### config.mk
export PLATFORM = asap7
export DESIGN_NAME = instr_fetch
export DESIGN_NICKNAME = d
export VERILOG_FILES = /design/src/rtl/instr_fetch.sv
export SDC_FILE = /design/constraint.sdc
export NUM_CORES = 1
export LEC_CHECK = 0
export ABC_AREA = 0
export BUFFER_PORTS_ARGS = -buffer_cell BUFx2_ASAP7_75t_R
export CAP_MARGIN = 20
export CORE_ASPECT_RATIO = 1.1
export CORE_MARGIN = 1
export CORE_UTILIZATION = 45
export CORNER = TC
export CTS_CLUSTER_SIZE = 20
export DETAILED_ROUTE_END_ITERATION = 8
export PLACE_DENSITY_LB_ADDON = 0.12
export SETUP_SLACK_MARGIN = 50.0
export SLEW_MARGIN = 20
export SYNTH_ARGS = -nofsm -noshare
export SYNTH_HDL_FRONTEND = slang
export SYNTH_SLANG_ARGS = --single-unit
### constraint.sdc
# times in ps, capacitances in fF
create_clock -name clk -period 320 [get_ports clk]
set_clock_uncertainty 15 [all_clocks]
set_input_delay 64 -clock clk [delete_from_list [all_inputs] [get_ports clk]]
set_output_delay 64 -clock clk [all_outputs]
set_load 10 [all_outputs]
### src/rtl/instr_fetch.sv
// Instruction fetch stage: PC register, ROM addressing and IF/ID pipeline register.
// Latency: one edge from pc == A to id_instr holding the word at A.
// Backpressure: stall freezes pc and IF/ID; flush invalidates IF/ID. The optional
// branch delay slot is enabled with the DELAY_SLOT_EN macro.
module instr_fetch #(
    parameter int          ADDR_BITS = 10,
    parameter logic [31:0] RESET_PC  = 32'h0000_0000
) (
    input  logic                 clk,
    input  logic                 rst,
    input  logic                 stall,
    input  logic                 flush,
    input  logic                 redirect,
    input  logic [31:0]          redirect_pc,
    output logic [ADDR_BITS-1:0] rom_addr,
    output logic                 rom_sel,
    input  logic [31:0]          rom_dout,
    output logic                 id_valid,
    output logic [31:0]          id_pc,
    output logic [31:0]          id_instr,
    output logic [31:0]          id_pc_plus4,
    output logic [31:0]          pc,
    output logic [31:0]          fetch_cnt
);

    logic [31:0] pc_plus4;
    logic [31:0] redirect_target;
    logic        deliver;
    logic        unused_redirect_low;

    // Word-aligned fetch: ROM sees only the word index, higher bits alias.
    assign rom_addr        = pc[ADDR_BITS+1:2];
    assign rom_sel         = !stall && !rst;
    assign pc_plus4        = pc + 32'd4;
    assign redirect_target = {redirect_pc[31:2], 2'b00};

    // Byte offset of the redirect target is discarded by alignment.
    assign unused_redirect_low = &{1'b0, redirect_pc[1:0]};

`ifdef DELAY_SLOT_EN
    // Delay slot: the word fetched alongside a redirect still executes.
    assign deliver = !flush;
`else
    // No delay slot: the word fetched alongside a redirect is squashed.
    assign deliver = !flush && !redirect;
`endif

    // Program counter: reset, hold on stall, redirect, else advance by one word.
    always_ff @(posedge clk) begin
        if (rst) begin
            pc <= RESET_PC;
        end else if (!stall) begin
            if (redirect) begin
                pc <= redirect_target;
            end else begin
                pc <= pc_plus4;
            end
        end
    end

    // IF/ID register: flush clears valid even under stall; squashed slots carry a NOP.
    always_ff @(posedge clk) begin
        if (rst) begin
            id_valid    <= 1'b0;
            id_pc       <= 32'h0000_0000;
            id_instr    <= 32'h0000_0000;
            id_pc_plus4 <= 32'h0000_0000;
        end else if (stall) begin
            if (flush) begin
                id_valid <= 1'b0;
            end
        end else begin
            id_valid    <= deliver;
            id_pc       <= pc;
            id_pc_plus4 <= pc_plus4;
            id_instr    <= deliver ? rom_dout : 32'h0000_0000;
        end
    end

    // Delivered-instruction counter, bumps whenever a valid word enters IF/ID.
    always_ff @(posedge clk) begin
        if (rst) begin
            fetch_cnt <= 32'h0000_0000;
        end else if (!stall && deliver) begin
            fetch_cnt <= fetch_cnt + 32'd1;
        end
    end

endmodule

==> results of run 1 <==
[per-layer routing]
metal,GRT usage,vias to the layer above
M6,0,0
M4,0.0521,156
M5,0.0376,0
M1,-,3658
M2,0.238,4933
M7,0,-
M3,0.225,538
[layout make-up]
class                   count  area, µm²
clock buffers              19       4.01
clock inverters            13       2.11
fillers                  1057       63.5
inverters                 166       8.59
multi-input cells         417       44.0
flip-flops and latches    155       45.2
well taps                 116       3.38
tie cells                   6      0.262
repair buffers            515       53.0
[kinds of logic (layout without fill, tap and decap cells)]
family / count (synthesis) / after routing / synth area share
buf+inv: 235 / 713 / 0.124
simple gates: 209 / 209 / 0.188
compound gates: 193 / 193 / 0.220
flops: 155 / 155 / 0.444
xor+xnor: 15 / 15 / 0.0238
other cells: 1 / 6 / 0.000430
[state kept, by name, indices dropped and copies added, names as in the netlist]
| signal | flops |
|---|---|
| id_instr | 32 |
| id_pc_plus4 | 30 |
| pc | 30 |
| id_valid | 1 |
| fetch_cnt | 32 |
| id_pc | 30 |
[Yosys cell counts]
cell type    n
AOI211x1     4
OA211x2     39
OR5x1        9
AOI22x1      1
BUFx6f       4
NOR2x2       1
XNOR2x2     13
AND4x1       2
AO31x2       1
OAI21x1     17
AO221x1      1
AO22x1       7
AND3x1      29
AO21x2       1
AND5x1       1
AO32x1      67
NAND2x1     61
TIELOx1      1
DFFHQNx1   155
OAI22x1      7
BUFx3        2
OR3x1       34
AO22x2       1
AOI21x1      8
AOI221x1     1
INVx1      166
BUFx2       63
AND2x2      18
AO21x1      25
NOR3x1       2
OR4x2        1
XNOR2x1      1
XOR2x2       1
NOR2x1       8
OA21x2      13
OR2x2       26
OR4x1       17
[how the worst max path moves through the flow]
| stage | startpoint | endpoint | slack, ps |
|---|---|---|---|
| after floorplan | pc[2]$_SDFFE_PP0N_ | id_pc_plus4[16]$_SDFFE_PP0N_ | 4 |
| after global placement | redirect | pc[22]$_SDFFE_PP0N_ | -6 |
| after detailed placement | redirect | pc[22]$_SDFFE_PP0N_ | -12 |
| after CTS | pc[15]$_SDFFE_PP0N_ | pc[27]$_SDFFE_PP0N_ | 14 |
| after global routing | fetch_cnt[8]$_SDFFE_PP0P_ | fetch_cnt[30]$_SDFFE_PP0P_ | 11 |
| final | pc[3]$_SDFFE_PP0N_ | pc[19]$_SDFFE_PP0N_ | 16 |
[stage by stage]
| stage | total power (W) | setup slack (ps) | hold WS [ps] | TNS (ps) | cell area [µm²] |
|---|---|---|---|---|---|
| final | 0.00148 | 16.4 | 3.22 | 0 | 161 |
| after detailed placement | 0.000859 | -12.4 | 39.7 | -28.4 | 124 |
| after floorplan | 0.000806 | 3.97 | 35.2 | 0 | 102 |
| after global placement | 0.000859 | -6.35 | 38.3 | -9.93 | 124 |
| after CTS | 0.00146 | 13.9 | 0.633 | 0 | 151 |
| after global routing | 0.00151 | 10.9 | 0.0695 | 0 | 161 |
[report_power, final]
part	internal [W]	leakage [nW]	switching (W)
logic	0.000141	155	0.000175
registers	0.000597	34.4	0.0000101
clock network	0.000291	7.96	0.000264
total	0.00103	197	0.000449
[critical path, delay by kind of cell (launching register included)]
family	cells	cell delay, ps
AO/OA/AOI/OAI	2	55
AND/OR/NAND/NOR	3	148
flip-flops	1	54
buffers and inverters	1	24
[timing repair]
action	4_1_cts	5_1_grt
endpoints found under the hold margin	35	2
hold buffers	67	2
resized for setup	358	154
cloned	1	0
setup buffers	83	60
pin swaps	34	25
setup endpoints to repair	177	235
==> flow_summary.yaml, run 1 <==
outcome:
  status: "finished, final reports clean"
worst_setup_path:
  r2r-end: "pc[19]$_SDFFE_PP0N_"
  rrSetupSlack_ps: 16
  path_cells: "OR5x1, BUFx6f, OR3x2, OR4x1, AO21x1, AO32x1"
  cpPeakStageDelay_ps: 57
  r2r_start: "pc[3]$_SDFFE_PP0N_"
  cp_max_fo: 5
  cp_slowest_cell: "OR5x1"
  worstPathArrival_ps: 366
  critPathKind: "reg2reg"
  worst_ep_required_time_ps: 382
  crit_path_end_kind: "flop"
  critPathLaunchType: "flop"
  reg2reg_depth: 6
timing:
  rsz0062_at_grt: "true"
  worstMarginPinSlew_ps: 123
  hold_violations: 0
  fmax_mhz: 3290
  setup_violations: 0
  min_period_ps: 304
  finalMaxSlewViolations: 0
  timing.final.crit_share: 0.949
  relSlewSlack: 0.616
hold_path:
  hold_depth: 4
  holdPathEnd: "pc[22]$_SDFFE_PP0N_"
  min_from: "redirect_pc[22]"
  hold_path.class: "in2reg"
cells_and_area:
  finish.net_count: 1347
  drive_gt1_frac: 0.555
  final_common_cell: "BUFx3"
  most-common-layout-cells: "BUFx3 (243), DFFHQNx1 (154), BUFx2 (135), INVx1 (117), BUFx6f (96)"
  diodes: 0
  fin_util: 0.717
  stdcell_count: 1407
  area_growth_syn_to_layout_pct: 57.8
drt:
  drt_iter0_drc: 215
  via_count: 9285
  top_layer: "M5"
  wl_mm: 2.83
  drc_errors: 0
  wl_m2_um: 985
  routedWlPerCell_um: 2.01
  ant_nets: 0
  dr.pass1.iters: 4
  vias_per_cell: 6.60
  m4_length_um: 302
  wl_m3_mm: 1.41
clock_tree:
  path_clk_slew_ps: 17
  root_buffer: "BUFx4"
  cts_num_sinks: 155
  clockBufferDepth: 2
  cts_tree: "done"
  htree_num_levels: 4
  cts_inserted_buffers: 17
  clk_latency_ps: 86
synthesis:
  ys_types: 37
  synth.top_cell.area_share: 0.444
  synthesis.area_um2: 102
  synthesis.instances: 808
  synth-seq-cells: 155
  ys_seq_area_frac: 0.444
  syn_area_per_cell_um2: 0.126
  yosysTopAreaCell: "DFFHQNx1"
  ys_top_cells_by_area: "DFFHQNx1 (44%), AO32x1 (7.7%), INVx1 (7.1%)"
  yosys_warnings: 1
job:
  maxCapViolations: 0
placement:
  place_inst: 1162
  portBuffers: 232
  dp_hpwl_mm: 1.75
  place.gp.congestion: 0.580
floorplan:
  ios: 241
  core_um2: 224
  die_h_um: 17.8
  start_util: 0.454
  num_rows: 58
  die_area_um2: 290
  die_w_um: 16.3
grt:
  overflow: 0
  grt_max_degree: 66
  grt_usage: 0.113
  grt_pass1_vias: 8561
  grt_first_pass_wirelength_mm: 4.26
power:
  ir_worst_vdd_mv: 4.18
  power.density_mw_per_mm2: 9200
  p_leak_nw: 197
Note: power is estimated with default switching activity, not from simulation.
==> inputs of run 2 (changes only) <==
Settings changed: BUFFER_PORTS_ARGS -buffer_cell BUFx2_ASAP7_75t_R to -buffer_cell BUFx4_ASAP7_75t_R.
==> run 2 against run 1 <==
Critical path depth rose by 1. Largest power group unchanged. Register-to-register slack got worse by 5 ps. Critical path type unchanged. Cell count fell by 1.1%. Highest routed layer unchanged. Setup slack got worse by 5.3 ps. Routed wire length fell by 1.5%.
==> flow_summary.yaml, run 2 (synthesized netlist as in run 1, its figures left out) <==
floorplan:
  core_um2: 224
  die_h_um: 17.8
  die_area_um2: 290
  die_w_um: 16.3
  num_rows: 58
  start_util: 0.454
  ios: 241
hold_path:
  hold_path.class: "in2reg"
  min_from: "rom_dout[7]"
  hold_depth: 3
  holdPathEnd: "id_instr[7]$_SDFFE_PP0N_"
placement:
  portBuffers: 232
  place.gp.congestion: 0.583
  dp_hpwl_mm: 1.78
  placed_area_um2: 131
timing:
  relSlewSlack: 0.551
  worstMarginPinSlew_ps: 144
  hold_violations: 0
  min_period_ps: 309
  setup_violations: 0
  finalMaxSlewViolations: 0
  fmax_mhz: 3240
  rsz0062_at_grt: "true"
  timing.final.crit_share: 0.965
clock_tree:
  cts_tree: "done"
  htree_num_levels: 4
  clk_latency_ps: 85
  root_buffer: "BUFx4"
  cts_inserted_buffers: 17
  path_clk_slew_ps: 20
  clockBufferDepth: 2
  cts_num_sinks: 155
worst_setup_path:
  r2r_start: "pc[6]$_SDFFE_PP0N_"
  crit_path_end_kind: "flop"
  critPathLaunchType: "flop"
  worstPathArrival_ps: 364
  cp_max_fo: 8
  critPathKind: "reg2reg"
  r2r-end: "id_pc_plus4[19]$_SDFFE_PP0N_"
  reg2reg_depth: 7
  rrSetupSlack_ps: 11
  worst_ep_required_time_ps: 375
power:
  switching_share: 0.311
  comb_power_share: 0.220
  pwr-share-seq: 0.420
  p_leak_nw: 202
  clock_power_share: 0.360
  p_switching_w: 0.000450
  p_int_w: 0.000997
  ir_worst_vdd_mv: 5.64
  power.density_mw_per_mm2: 8920
grt:
  grt_first_pass_wirelength_mm: 4.16
  grt_util_m3: 0.213
  grt_pass1_vias: 8366
  overflow: 0
  m2_usage: 0.238
  grt_usage: 0.110
  grt_max_degree: 66
  grt_busiest_layer: "M2"
  m4_usage: 0.0530
drt:
  dr.pass1.iters: 4
  drt_iter0_drc: 197
  wl_m3_mm: 1.35
  via_count: 9183
  wl_mm: 2.78
  vias_per_cell: 6.60
  drc_errors: 0
  ant_nets: 0
  wl_m2_um: 980
  m4_length_um: 332
  routedWlPerCell_um: 2.00
cells_and_area:
  area_growth_syn_to_layout_pct: 59.5
  diodes: 0
  reg_top3: "fetch_cnt (32), id_instr (32)"
  finish.net_count: 1332
  final_common_cell: "BUFx3"
  most-common-layout-cells: "BUFx3 (223), DFFHQNx1 (154), INVx1 (117), BUFx6f (81), BUFx4f (71)"
  fin_util: 0.724
  drive_gt1_frac: 0.549
  finalInstanceArea_um2: 162
outcome:
  status: "finished, final reports clean"
job:
  maxCapViolations: 0
## run 2: changes by cell type in the layout (fill, tap and decap cells not counted), sizes merged
cell / before / now
OR3: 34 / 35
BUF: 534 / 517
CKINVDC: 3 / 4
## run 2: worst max-delay path by stage
stage,depth (start not counted),start,to
2_1_floorplan,7,pc[2]$_SDFFE_PP0N_,id_pc_plus4[16]$_SDFFE_PP0N_
3_3_place_gp,7,redirect,pc[19]$_SDFFE_PP0N_
3_5_place_dp,7,redirect,pc[19]$_SDFFE_PP0N_
4_1_cts,6,pc[6]$_SDFFE_PP0N_,pc[27]$_SDFFE_PP0N_
5_1_grt,6,pc[15]$_SDFFE_PP0N_,id_pc_plus4[30]$_SDFFE_PP0N_
6_report,7,pc[6]$_SDFFE_PP0N_,id_pc_plus4[19]$_SDFFE_PP0N_
## run 2: layer usage
metal,up-vias,part of all wire
M5,0,0.044
M2,4774,0.35
M4,164,0.12
M1,3629,-
M3,616,0.48
M6,0,0
M7,-,0
## run 2: cell type report
cell class,instances,area (µm²)
tie cells,6,0.262
clock buffers,18,3.48
inverters,166,8.53
well taps,116,3.38
clock inverters,14,2.42
fillers,1171,61.8
multi-input cells,418,44.3
flip-flops and latches,155,45.2
repair buffers,499,54.7
## run 2: metrics by stage
| step | setup slack, ps | TNS, ps | std cells | hold WS [ps] | power, W |
|---|---|---|---|---|---|
| after CTS | 14.7 | 0 | 1340 | 0.788 | 0.00143 |
| after global placement | -5.53 | -9.39 | 1167 | 37.1 | 0.000880 |
| after detailed placement | -5.70 | -9.76 | 1167 | 38.1 | 0.000880 |
| after floorplan | 3.97 | 0 | 813 | 35.2 | 0.000806 |
| final | 11.1 | 0 | 1392 | 5.95 | 0.00145 |
| after global routing | 6.76 | 0 | 1392 | 1.28 | 0.00148 |
## run 2: worst max-delay path: stages, from the launching register on
cell      delay [ps]
DFFHQNx1          54
OR5x1             57
BUFx6f            24
OR4x1             40
BUFx3             26
NOR2x2            22
AND4x1            34
AO221x1           20
## run 2: what timing repair did
| item | in CTS | in global routing |
|---|---|---|
| setup buffers | 107 | 50 |
| hold buffers | 34 | 1 |
| endpoints found under the hold margin | 34 | 1 |
| gates resized for setup | 247 | 132 |
| pin swaps | 34 | 27 |
| gates cloned | 0 | 1 |
| setup endpoints to repair | 170 | 234 |
## run 2: power by group through the flow
stage,clock [W],combinational (W),sequential [W]
after global placement,0,0.000251,0.000629
after global routing,0.000541,0.000329,0.000607
final,0.000521,0.000319,0.000607
after detailed placement,0,0.000251,0.000629
after CTS,0.000525,0.000300,0.000608
after floorplan,0,0.000176,0.000631
